### config.mk
export PLATFORM = asap7
export DESIGN_NAME = mem_access_unit_flat
export DESIGN_NICKNAME = d
export VERILOG_FILES = /design/src/rtl/mem_pkg.sv /design/src/rtl/mem_access_unit_if.sv /design/src/rtl/mem_lane_align.sv /design/src/rtl/mem_access_unit.sv /design/src/flat_wrapper.sv
export SDC_FILE = /design/constraint.sdc
export NUM_CORES = 1
export LEC_CHECK = 0
export BUFFER_PORTS_ARGS = -buffer_cell BUFx4_ASAP7_75t_R
export CORE_AREA = 1 1 20.1 24.1
export CORNER = TC
export CTS_BUF_LIST = BUFx8_ASAP7_75t_R
export DETAILED_ROUTE_END_ITERATION = 8
export DIE_AREA = 0 0 21.1 25.1
export GPL_ROUTABILITY_DRIVEN = 0
export PLACE_DENSITY_LB_ADDON = 0.2
export SLEW_MARGIN = 15
export SYNTH_ARGS = -nofsm -noshare
export SYNTH_HDL_FRONTEND = slang
export SYNTH_HIERARCHICAL = 1
export SYNTH_MINIMUM_KEEP_SIZE = 0
export SYNTH_SLANG_ARGS = --single-unit
### constraint.sdc
# times in ps, capacitances in fF
create_clock -name clk -period 440 [get_ports clk]
set_input_delay 88 -clock clk [delete_from_list [all_inputs] [get_ports clk]]
set_output_delay 88 -clock clk [all_outputs]
set_load 5 [all_outputs]
### src/rtl/mem_pkg.sv
// rtl/mem_pkg.sv - shared opcodes, FSM states and lane helper for the load/store unit
package mem_pkg;

  localparam logic [5:0] INST_I_LB  = 6'h20;
  localparam logic [5:0] INST_I_LH  = 6'h21;
  localparam logic [5:0] INST_I_LW  = 6'h23;
  localparam logic [5:0] INST_I_LBU = 6'h24;
  localparam logic [5:0] INST_I_LHU = 6'h25;
  localparam logic [5:0] INST_I_SB  = 6'h28;
  localparam logic [5:0] INST_I_SH  = 6'h29;
  localparam logic [5:0] INST_I_SW  = 6'h2B;

  localparam int unsigned MEM_TIMEOUT_DEFAULT = 255;

  typedef enum logic [1:0] {
    ST_IDLE = 2'd0,
    ST_REQ  = 2'd1,
    ST_RESP = 2'd2
  } state_e;

  // Big-endian: byte offset 0 lives in lane 3 (bits 31:24).
  function automatic logic [1:0] be_lane(input logic [1:0] off);
    return ~off;
  endfunction

endpackage

### src/rtl/mem_access_unit_if.sv
// rtl/mem_access_unit_if.sv - pipeline request, memory port and writeback response bundle
interface mem_access_unit_if;
  logic        req_valid;
  logic        req_ready;
  logic [5:0]  opcode;
  logic [31:0] addr;
  logic [31:0] wdata;
  logic [4:0]  rd;
  logic        mem_req;
  logic        mem_we;
  logic [31:0] mem_addr;
  logic [3:0]  mem_be;
  logic [31:0] mem_wdata;
  logic        mem_ack;
  logic [31:0] mem_rdata;
  logic        resp_valid;
  logic [4:0]  resp_rd;
  logic [31:0] resp_data;
  logic        resp_err;
  logic        busy;

  modport slave (
    input  req_valid, opcode, addr, wdata, rd, mem_ack, mem_rdata,
    output req_ready, mem_req, mem_we, mem_addr, mem_be, mem_wdata,
           resp_valid, resp_rd, resp_data, resp_err, busy
  );

  modport master (
    output req_valid, opcode, addr, wdata, rd, mem_ack, mem_rdata,
    input  req_ready, mem_req, mem_we, mem_addr, mem_be, mem_wdata,
           resp_valid, resp_rd, resp_data, resp_err, busy
  );
endinterface

### src/rtl/mem_lane_align.sv
// rtl/mem_lane_align.sv - combinational byte-lane steering and load extension
// SB/SH are only supported when MEM_SUBWORD_STORE_EN is defined.
module mem_lane_align
  import mem_pkg::*;
(
  input  logic [5:0]  opcode_i,
  input  logic [1:0]  off_i,
  input  logic [31:0] wdata_i,
  input  logic [31:0] rdata_i,
  output logic [3:0]  be_o,
  output logic [31:0] sdata_o,
  output logic [31:0] ldata_o,
  output logic        is_mem_o,
  output logic        is_store_o,
  output logic        misalign_o,
  output logic        unsupported_o
);

  logic [1:0]  byte_lane;
  logic [1:0]  half_lane;
  logic [7:0]  rbyte;
  logic [15:0] rhalf;

  // A halfword's lowest lane is the lane of its second byte.
  assign byte_lane = be_lane(off_i);
  assign half_lane = be_lane({off_i[1], 1'b1});
  assign rbyte     = rdata_i[{byte_lane, 3'b000} +: 8];
  assign rhalf     = rdata_i[{half_lane, 3'b000} +: 16];

  always_comb begin
    be_o          = 4'b0000;
    sdata_o       = 32'h0;
    ldata_o       = 32'h0;
    is_mem_o      = 1'b0;
    is_store_o    = 1'b0;
    misalign_o    = 1'b0;
    unsupported_o = 1'b0;
    case (opcode_i)
      INST_I_LB: begin
        is_mem_o = 1'b1;
        be_o     = 4'b1111;
        ldata_o  = {{24{rbyte[7]}}, rbyte};
      end
      INST_I_LBU: begin
        is_mem_o = 1'b1;
        be_o     = 4'b1111;
        ldata_o  = {24'h0, rbyte};
      end
      INST_I_LH: begin
        is_mem_o   = 1'b1;
        be_o       = 4'b1111;
        misalign_o = off_i[0];
        ldata_o    = {{16{rhalf[15]}}, rhalf};
      end
      INST_I_LHU: begin
        is_mem_o   = 1'b1;
        be_o       = 4'b1111;
        misalign_o = off_i[0];
        ldata_o    = {16'h0, rhalf};
      end
      INST_I_LW: begin
        is_mem_o   = 1'b1;
        be_o       = 4'b1111;
        misalign_o = |off_i;
        ldata_o    = rdata_i;
      end
      INST_I_SB: begin
        is_mem_o   = 1'b1;
        is_store_o = 1'b1;
        be_o       = 4'b0001 << byte_lane;
        sdata_o    = {4{wdata_i[7:0]}};
`ifdef MEM_SUBWORD_STORE_EN
        unsupported_o = 1'b0;
`else
        unsupported_o = 1'b1;
`endif
      end
      INST_I_SH: begin
        is_mem_o   = 1'b1;
        is_store_o = 1'b1;
        misalign_o = off_i[0];
        be_o       = 4'b0011 << half_lane;
        sdata_o    = {2{wdata_i[15:0]}};
`ifdef MEM_SUBWORD_STORE_EN
        unsupported_o = 1'b0;
`else
        unsupported_o = 1'b1;
`endif
      end
      INST_I_SW: begin
        is_mem_o   = 1'b1;
        is_store_o = 1'b1;
        misalign_o = |off_i;
        be_o       = 4'b1111;
        sdata_o    = wdata_i;
      end
      default: ;
    endcase
  end

endmodule

### src/rtl/mem_access_unit.sv
// rtl/mem_access_unit.sv - single-outstanding load/store unit with timeout
// Sub-word store support follows MEM_SUBWORD_STORE_EN (see mem_lane_align).
module mem_access_unit
  import mem_pkg::*;
#(
  parameter int unsigned MEM_TIMEOUT = MEM_TIMEOUT_DEFAULT
) (
  input  logic             clk,
  input  logic             rst,
  mem_access_unit_if.slave bus
);

  localparam logic [15:0] CNT_LAST = 16'(MEM_TIMEOUT - 1);

  state_e      state_q, state_d;
  logic [5:0]  opcode_q, opcode_d;
  logic [1:0]  off_q, off_d;
  logic [4:0]  rd_q, rd_d;
  logic [15:0] cnt_q, cnt_d;

  logic        req_ready_q, req_ready_d;
  logic        busy_q, busy_d;
  logic        mem_req_q, mem_req_d;
  logic        mem_we_q, mem_we_d;
  logic [31:0] mem_addr_q, mem_addr_d;
  logic [3:0]  mem_be_q, mem_be_d;
  logic [31:0] mem_wdata_q, mem_wdata_d;
  logic        resp_valid_q, resp_valid_d;
  logic [4:0]  resp_rd_q, resp_rd_d;
  logic [31:0] resp_data_q, resp_data_d;
  logic        resp_err_q, resp_err_d;

  logic        idle;
  logic [5:0]  la_opcode;
  logic [1:0]  la_off;
  logic [3:0]  la_be;
  logic [31:0] la_sdata;
  logic [31:0] la_ldata;
  logic        la_is_mem, la_is_store, la_misalign, la_unsupported;

  // In IDLE the aligner decodes the incoming op; afterwards the latched one.
  assign idle      = (state_q == ST_IDLE);
  assign la_opcode = idle ? bus.opcode : opcode_q;
  assign la_off    = idle ? bus.addr[1:0] : off_q;

  mem_lane_align u_align (
    .opcode_i      (la_opcode),
    .off_i         (la_off),
    .wdata_i       (bus.wdata),
    .rdata_i       (bus.mem_rdata),
    .be_o          (la_be),
    .sdata_o       (la_sdata),
    .ldata_o       (la_ldata),
    .is_mem_o      (la_is_mem),
    .is_store_o    (la_is_store),
    .misalign_o    (la_misalign),
    .unsupported_o (la_unsupported)
  );

  always_ff @(posedge clk or negedge rst) begin
    if (!rst) begin
      state_q      <= ST_IDLE;
      opcode_q     <= 6'h0;
      off_q        <= 2'b00;
      rd_q         <= 5'h0;
      cnt_q        <= 16'h0;
      req_ready_q  <= 1'b1;
      busy_q       <= 1'b0;
      mem_req_q    <= 1'b0;
      mem_we_q     <= 1'b0;
      mem_addr_q   <= 32'h0;
      mem_be_q     <= 4'h0;
      mem_wdata_q  <= 32'h0;
      resp_valid_q <= 1'b0;
      resp_rd_q    <= 5'h0;
      resp_data_q  <= 32'h0;
      resp_err_q   <= 1'b0;
    end else begin
      state_q      <= state_d;
      opcode_q     <= opcode_d;
      off_q        <= off_d;
      rd_q         <= rd_d;
      cnt_q        <= cnt_d;
      req_ready_q  <= req_ready_d;
      busy_q       <= busy_d;
      mem_req_q    <= mem_req_d;
      mem_we_q     <= mem_we_d;
      mem_addr_q   <= mem_addr_d;
      mem_be_q     <= mem_be_d;
      mem_wdata_q  <= mem_wdata_d;
      resp_valid_q <= resp_valid_d;
      resp_rd_q    <= resp_rd_d;
      resp_data_q  <= resp_data_d;
      resp_err_q   <= resp_err_d;
    end
  end

  always_comb begin
    state_d      = state_q;
    opcode_d     = opcode_q;
    off_d        = off_q;
    rd_d         = rd_q;
    cnt_d        = cnt_q;
    req_ready_d  = req_ready_q;
    busy_d       = busy_q;
    mem_req_d    = mem_req_q;
    mem_we_d     = mem_we_q;
    mem_addr_d   = mem_addr_q;
    mem_be_d     = mem_be_q;
    mem_wdata_d  = mem_wdata_q;
    resp_valid_d = 1'b0;
    resp_rd_d    = 5'h0;
    resp_data_d  = 32'h0;
    resp_err_d   = 1'b0;

    case (state_q)
      ST_IDLE: begin
        if (bus.req_valid) begin
          opcode_d    = bus.opcode;
          off_d       = bus.addr[1:0];
          rd_d        = bus.rd;
          req_ready_d = 1'b0;
          busy_d      = 1'b1;
          if (!la_is_mem || la_misalign || la_unsupported) begin
            state_d      = ST_RESP;
            resp_valid_d = 1'b1;
            resp_err_d   = la_is_mem;
          end else begin
            state_d     = ST_REQ;
            cnt_d       = 16'h0;
            mem_req_d   = 1'b1;
            mem_we_d    = la_is_store;
            mem_addr_d  = {bus.addr[31:2], 2'b00};
            mem_be_d    = la_be;
            mem_wdata_d = la_is_store ? la_sdata : 32'h0;
          end
        end
      end
      ST_REQ: begin
        // An ack on the final allowed cycle still wins over the timeout.
        if (bus.mem_ack || cnt_q == CNT_LAST) begin
          state_d      = ST_RESP;
          mem_req_d    = 1'b0;
          mem_we_d     = 1'b0;
          mem_addr_d   = 32'h0;
          mem_be_d     = 4'h0;
          mem_wdata_d  = 32'h0;
          resp_valid_d = 1'b1;
          if (bus.mem_ack) begin
            resp_rd_d   = la_is_store ? 5'h0 : rd_q;
            resp_data_d = la_is_store ? 32'h0 : la_ldata;
          end else begin
            resp_err_d = 1'b1;
          end
        end else begin
          cnt_d = cnt_q + 16'd1;
        end
      end
      ST_RESP: begin
        state_d     = ST_IDLE;
        req_ready_d = 1'b1;
        busy_d      = 1'b0;
      end
      default: state_d = ST_IDLE;
    endcase
  end

  assign bus.req_ready  = req_ready_q;
  assign bus.busy       = busy_q;
  assign bus.mem_req    = mem_req_q;
  assign bus.mem_we     = mem_we_q;
  assign bus.mem_addr   = mem_addr_q;
  assign bus.mem_be     = mem_be_q;
  assign bus.mem_wdata  = mem_wdata_q;
  assign bus.resp_valid = resp_valid_q;
  assign bus.resp_rd    = resp_rd_q;
  assign bus.resp_data  = resp_data_q;
  assign bus.resp_err   = resp_err_q;

endmodule

### src/flat_wrapper.sv
// flat-port wrapper written by rule: the top's interface ports become plain ports
module mem_access_unit_flat import mem_pkg::*;
#(
  parameter int unsigned MEM_TIMEOUT = MEM_TIMEOUT_DEFAULT
)
  (clk, rst, bus_req_valid, bus_opcode, bus_addr, bus_wdata, bus_rd, bus_mem_ack, bus_mem_rdata, bus_req_ready, bus_mem_req, bus_mem_we, bus_mem_addr, bus_mem_be, bus_mem_wdata, bus_resp_valid, bus_resp_rd, bus_resp_data, bus_resp_err, bus_busy);
  mem_access_unit_if bus_i ();
  input  logic clk;
  input  logic rst;
  input wire logic [$bits(bus_i.req_valid)-1:0] bus_req_valid;
  input wire logic [$bits(bus_i.opcode)-1:0] bus_opcode;
  input wire logic [$bits(bus_i.addr)-1:0] bus_addr;
  input wire logic [$bits(bus_i.wdata)-1:0] bus_wdata;
  input wire logic [$bits(bus_i.rd)-1:0] bus_rd;
  input wire logic [$bits(bus_i.mem_ack)-1:0] bus_mem_ack;
  input wire logic [$bits(bus_i.mem_rdata)-1:0] bus_mem_rdata;
  output wire logic [$bits(bus_i.req_ready)-1:0] bus_req_ready;
  output wire logic [$bits(bus_i.mem_req)-1:0] bus_mem_req;
  output wire logic [$bits(bus_i.mem_we)-1:0] bus_mem_we;
  output wire logic [$bits(bus_i.mem_addr)-1:0] bus_mem_addr;
  output wire logic [$bits(bus_i.mem_be)-1:0] bus_mem_be;
  output wire logic [$bits(bus_i.mem_wdata)-1:0] bus_mem_wdata;
  output wire logic [$bits(bus_i.resp_valid)-1:0] bus_resp_valid;
  output wire logic [$bits(bus_i.resp_rd)-1:0] bus_resp_rd;
  output wire logic [$bits(bus_i.resp_data)-1:0] bus_resp_data;
  output wire logic [$bits(bus_i.resp_err)-1:0] bus_resp_err;
  output wire logic [$bits(bus_i.busy)-1:0] bus_busy;
  assign bus_i.req_valid = bus_req_valid;
  assign bus_i.opcode = bus_opcode;
  assign bus_i.addr = bus_addr;
  assign bus_i.wdata = bus_wdata;
  assign bus_i.rd = bus_rd;
  assign bus_i.mem_ack = bus_mem_ack;
  assign bus_i.mem_rdata = bus_mem_rdata;
  assign bus_req_ready = bus_i.req_ready;
  assign bus_mem_req = bus_i.mem_req;
  assign bus_mem_we = bus_i.mem_we;
  assign bus_mem_addr = bus_i.mem_addr;
  assign bus_mem_be = bus_i.mem_be;
  assign bus_mem_wdata = bus_i.mem_wdata;
  assign bus_resp_valid = bus_i.resp_valid;
  assign bus_resp_rd = bus_i.resp_rd;
  assign bus_resp_data = bus_i.resp_data;
  assign bus_resp_err = bus_i.resp_err;
  assign bus_busy = bus_i.busy;
  mem_access_unit #(.MEM_TIMEOUT(MEM_TIMEOUT)) u_core (.clk(clk), .rst(rst), .bus(bus_i));
endmodule
==> flow_summary.ini, run 1 <==
[run_status]
status = completed

[place]
port_buffers = 219
hpwlAfterDp_um = 2310
pre_cts_slack_ps = 12.0

[drt]
wl_per_cell_um = 2.45
routed_wirelength_um = 3130
wl_m2_um = 1190
dr.pass1.iters = 4
top_layer = M5
postRouteAntennaNets = 0
dr_wl_m4_um = 282
drc = 0
wl_m3_um = 1520
via_per_inst = 6.73
drt_iter0_drc = 177
via_count = 8610

[global_routing]
grt-ovfl-total = 0
grt_pass1_vias = 8004
grt_pass1_wl_um = 4680
grt_start_max_net_pins = 63
grt_use_total_pct = 7.12

[clock_network]
hold_buffers = 0
numCtsBuffers = 17
cts_tree = done
cts_max_level = 4
clkTransAtPathRegs_ps = 17
clock-sinks = 140
clk_latency_ps = 66
cts-root-buf = BUFx8
cts_buffer_depth = 2

[logic_synthesis]
syn_avg_cell_area_um2 = 0.145
synth_top_area_share_pct = 49.4
yosysMostFrequentCell = INVx1
yosys.area.top_type = DFFASRHQNx1
ys_seq_elements = 140
synth.distinct_cells = 39
syn_inst = 744
synthTopCellsByCount = 150 x INVx1, 140 x DFFASRHQNx1, 76 x AO32x1, 48 x AND2x2, 47 x BUFx2
synthFlopType = DFFASRHQNx1
yosysSeqAreaShare_pct = 49.4
synthArstFlopShare_pct = 100
synth.yosys.warnings = 34
synth_area_leaders = DFFASRHQNx1 49%, AO32x1 8.2%, INVx1 6.1%
synth_area_um2 = 108

[sta]
fin_ws_ps = 12.1
min_period_ps = 428
timing.fmax_mhz = 2340
skew_ps = 4.59
relSlewSlack_pct = 42.4
worst_pin_slew_ps = 184
fin_crit_sh_pct = 97.3
drv_slew = 0
final-setup-viol-count = 0
hold_viol = 0

[worst_setup_path]
path_max_fanout = 35
path_class = reg2reg
cp-end-kind = register
reg2reg_setup_slack_ps = 12
worst_r2r_endpoint = u_core/bus.mem_wdata[28]$_DFFE_PN0P_
arrival_ps = 474
cp-start-kind = register
ff2ff_path_depth = 13
required_ps = 486
r2r-start = u_core/state_q[0]$_DFFE_PN0P_

[floorplanning]
die_w_um = 21.1
rows = 85
io_pins = 222
start_util_pct = 24.6
die-area_um2 = 530
core_area_um2 = 437
chipHeight_um = 25.1

[finish]
drive_above_1_share_pct = 37.4
synthToLayoutAreaGrowth_pct = 34.2
antennaDiodeCount = 0
fin_util_pct = 33.0
fillers = 2136
nNetsFinal = 1207

[pwr]
powerDensity_nw_per_um2 = 11500
p_leak_nw = 114
vdd_ir_drop_max_v = 0.00300

[run]
maxCapViolCount = 0

[worst_hold_path]
hold_class = in2async
routing by layer:
| metal | global-route usage [%] | vias up |
|---|---|---|
| M3 | 14.1 | 493 |
| M1 | - | 3173 |
| M5 | 2.78 | 0 |
| M4 | 2.95 | 112 |
| M2 | 15.0 | 4832 |
| M6 | 0 | 0 |
| M7 | 0 | - |
cell families (layout without fill, tap and decap cells):
group	count (synthesis)	after routing	synth area share, %
other	2	142	0.0814
flip-flops	140	140	49.4
AO/OA/AOI/OAI	217	217	24.6
buffers and inverters	212	437	11.0
AND/OR/NAND/NOR	173	173	15.0
stage by stage:
step                power, mW  cells  setup TNS, ps  hold WS, ps  area [µm²]
detailed placement       1.34   1244              0         61.3         139
finish                   1.65   1279              0         46.5         144
global route             1.72   1279         -0.105         40.7         144
floorplan                1.14    884              0         59.2         114
CTS                      1.66   1276              0         44.6         144
global placement         1.34   1244              0         60.6         139
power by group:
| group | leakage, nW | switching [mW] | internal, mW |
|---|---|---|---|
| logic | 87.3 | 0.515 | 0.362 |
| registers | 20.8 | 0.0541 | 0.404 |
| clock network | 5.76 | 0.170 | 0.149 |
| total | 114 | 0.739 | 0.916 |
state kept, by name, summed over array words and instances (netlist names), 2 cells and up:
name,cells
u_core/off_q,2
u_core/rd_q,5
u_core/bus.resp_data,32
u_core/state_q,2
u_core/cnt_q,16
u_core/bus.mem_addr,30
u_core/bus.mem_be,4
u_core/bus.mem_wdata,32
u_core/opcode_q,6
u_core/bus.resp_rd,5
layout make-up:
class / instances / area, µm² / area share, %
clock buffers: 17 / 2.97 / 2.06
clock inverters: 15 / 1.84 / 1.27
inverters: 152 / 6.74 / 4.67
multi-input cells: 390 / 42.7 / 29.6
flip-flops and latches: 140 / 53.1 / 36.8
well taps: 170 / 4.96 / 3.44
tie cells: 142 / 6.21 / 4.30
repair buffers: 253 / 25.8 / 17.9
cell usage in the layout (no fill, tap or decap), types with 7 or more instances in the layout:
master / count
NAND2x1: 35
AO22x1: 9
TIEHIx1: 140
AND3x1: 13
BUFx8: 17
AOI211x1: 7
OAI21x1: 12
OA21x2: 13
BUFx3: 26
AO32x1: 76
AND2x2: 47
OR3x1: 11
INVx1: 148
BUFx4: 219
OA33x2: 16
BUFx6f: 8
AO21x1: 37
DFFASRHQNx1: 140
AO222x2: 8
OR2x2: 7
AO221x2: 11
NOR2x1: 35
OA211x2: 15
worst max path at each step:
stage	slack, ps	start	to	depth (start not counted)
6_report	12	u_core/state_q[0]$_DFFE_PN0P_	u_core/bus.mem_wdata[28]$_DFFE_PN0P_	13
5_1_grt	-0.1	u_core/state_q[0]$_DFFE_PN0P_	u_core/bus.mem_wdata[28]$_DFFE_PN0P_	13
4_1_cts	10	u_core/state_q[1]$_DFFE_PN0P_	u_core/bus.mem_wdata[20]$_DFFE_PN0P_	13
3_5_place_dp	12	u_core/state_q[1]$_DFFE_PN0P_	u_core/bus.mem_wdata[20]$_DFFE_PN0P_	13
3_3_place_gp	20	bus_opcode[4]	u_core/bus.mem_wdata[17]$_DFFE_PN0P_	12
2_1_floorplan	1	u_core/state_q[1]$_DFFE_PN0P_	u_core/bus.mem_wdata[10]$_DFFE_PN0P_	14
critical path, stage by stage (launching register included):
cell	delay (ps)
DFFASRHQNx1	64
AND2x6	36
NOR2x1	12
AO21x1	33
INVx2	22
AND4x1	37
OA21x2	24
OA21x2	21
NOR2x1	17
AND2x2	30
AOI21x1	13
OR3x2	23
BUFx6f	27
AO32x1	35
timing repair:
item                                   4_1_cts  5_1_grt
gates resized for setup                      0        2
setup endpoints to repair                    0       48
setup buffers                                0        3
endpoints found under the hold margin        0        0
No activity file was read; power rests on OpenSTA's default activity.
==> inputs of run 2 (changes only) <==
- RECOVER_POWER: default -> 100
- SETUP_SLACK_MARGIN: default -> 2.0
==> run 2 against run 1 <==
- sequential share of layout area increased by 0.14 points
- clock power decreased by 3%
- sequential power about the same
- highest routed layer unchanged
- critical path type unchanged
- count of clock-buffer cells in the layout increased by 1
- core utilization decreased by 0.12 points
- fmax increased by 1.9%
- die area unchanged
- largest cell class unchanged
- combinational power about the same
- critical path depth decreased by 1
- clock skew decreased by 0.27 ps
- worst hold slack improved by 3.5 ps
==> flow_summary.ini, run 2 (same netlist as run 1, synthesis figures left out) <==
[run_status]
status = completed

[floorplanning]
start_util_pct = 24.6
die-area_um2 = 530
rows = 85
core_area_um2 = 437
die_w_um = 21.1
chipHeight_um = 25.1
io_pins = 222

[clock_network]
numCtsBuffers = 17
cts_max_level = 4
clk_latency_ps = 65
hold_buffers = 0
cts-root-buf = BUFx8
clkTransAtPathRegs_ps = 18
cts_buffer_depth = 2
clock-sinks = 140
cts_tree = done

[pwr]
p_leak_nw = 113
powerDensity_nw_per_um2 = 11500
vdd_ir_drop_max_v = 0.00240

[drt]
via_count = 8619
postRouteAntennaNets = 0
dr.pass1.iters = 4
drc = 0
routed_wirelength_um = 3170
drt_iter0_drc = 177
wl_per_cell_um = 2.47
via_per_inst = 6.71

[sta]
final-setup-viol-count = 0
hold_ws_ps = 50.1
hold_viol = 0
min_period_ps = 420
drv_slew = 0
grt_setup_unrepaired = false
timing.fmax_mhz = 2380
relSlewSlack_pct = 33.3
fin_ws_ps = 19.9
setup_tns_ps = 0
worst_pin_slew_ps = 214
skew_ps = 4.32
fin_crit_sh_pct = 95.5

[place]
hpwlAfterDp_um = 2360
pre_cts_slack_ps = 6.37
port_buffers = 219

[worst_setup_path]
reg2reg_setup_slack_ps = 20
worst_r2r_endpoint = u_core/cnt_q[12]$_DFFE_PN0P_
ff2ff_path_depth = 12
critical-path-slowest-cell = DFFASRHQNx1
cp-end-kind = register
r2r-start = u_core/state_q[1]$_DFFE_PN0P_
arrival_ps = 467
cp-start-kind = register
cpPeakStageDelay_ps = 61
path_max_fanout = 16
required_ps = 487
worstPathCellList = AND2x6, NOR2x1, AO21x1, INVx2, AND4x1, AO21x1, OA21x2, NOR2x1, AND2x2, NAND2x1, BUFx3, OA211x2
path_class = reg2reg

[finish]
synthToLayoutAreaGrowth_pct = 33.7
seq_area_um2 = 53.1
fillers = 2168
drive_above_1_share_pct = 37.4
multi_input_area_um2 = 42.5
nNetsFinal = 1212
antennaDiodeCount = 0
mostFrequentLayoutCells = 218 x BUFx4, 150 x INVx1, 140 x DFFASRHQNx1, 140 x TIEHIx1, 76 x AO32x1
layout_commonest_cell = BUFx4

[global_routing]
grt_start_max_net_pins = 44
grt_pass1_wl_um = 4720
grt-ovfl-total = 0
grt_pass1_vias = 7909
grt_use_total_pct = 7.24

[worst_hold_path]
hold_class = in2async

[run]
maxCapViolCount = 0
==> run 2: changes by cell type in the layout (fill, tap and decap cells not counted), moves of 2 or more <==
| cell | before | now |
|---|---|---|
| INVx5 | 3 | 1 |
| BUFx2 | 0 | 14 |
| INVx3 | 3 | 6 |
| BUFx6f | 8 | 4 |
| INVx1 | 148 | 150 |
| BUFx3 | 26 | 22 |
| INVx2 | 4 | 2 |
==> run 2: what timing repair did <==
item | CTS | global route
endpoints found under the setup margin | 0 | 61
resized for setup | 0 | 1
setup buffers | 0 | 3
==> run 2: through the flow <==
step | area (µm²) | std cells | total power, mW | util, %
finish | 144 | 1284 | 1.65 | 32.9
global route | 144 | 1284 | 1.72 | 32.9
CTS | 144 | 1281 | 1.67 | 32.9
detailed placement | 140 | 1249 | 1.35 | 31.9
global placement | 140 | 1249 | 1.35 | 31.9
floorplan | 114 | 884 | 1.14 | -
==> run 2: final cells by class <==
| class | instances | area share, % |
|---|---|---|
| Clock buffer | 18 | 2.19 |
| Sequential cell | 140 | 36.9 |
| Inverter | 152 | 4.68 |
| Timing Repair Buffer | 258 | 17.9 |
| Clock inverter | 14 | 0.953 |
| Multi-Input combinational cell | 390 | 29.6 |
| Tie cell | 142 | 4.32 |
| Tap cell | 170 | 3.45 |
==> run 2: power by group <==
group          internal (mW)  switching, mW
clock network          0.152          0.159
logic                  0.364          0.516
registers              0.404         0.0532
==> run 2: metal layers <==
layer,GRT usage [%],up-vias,routed length (µm)
M3,14.4,529,1570
M5,2.72,0,129
M2,15.2,4793,1170
M4,3.10,114,303
M6,0,0,0
M7,0,-,0
M1,-,3183,-
==> run 2: worst max-delay path by stage <==
stage,startpoint,end,slack (ps)
after global placement,u_core/state_q[1]$_DFFE_PN0P_,u_core/bus.mem_addr[17]$_DFFE_PN0P_,12
after detailed placement,u_core/state_q[1]$_DFFE_PN0P_,u_core/bus.mem_addr[25]$_DFFE_PN0P_,6
final,u_core/state_q[1]$_DFFE_PN0P_,u_core/cnt_q[12]$_DFFE_PN0P_,20
after CTS,u_core/state_q[1]$_DFFE_PN0P_,u_core/bus.mem_addr[25]$_DFFE_PN0P_,3
after global routing,u_core/state_q[1]$_DFFE_PN0P_,u_core/bus.mem_addr[13]$_DFFE_PN0P_,2
after floorplan,u_core/state_q[1]$_DFFE_PN0P_,u_core/bus.mem_wdata[10]$_DFFE_PN0P_,5
==> run 2: critical path, delay by kind of cell (launching register included) <==
| family | cells | cell delay, ps |
|---|---|---|
| flops | 1 | 61 |
| compound gates | 4 | 105 |
| buf+inv | 2 | 59 |
| simple gates | 6 | 173 |
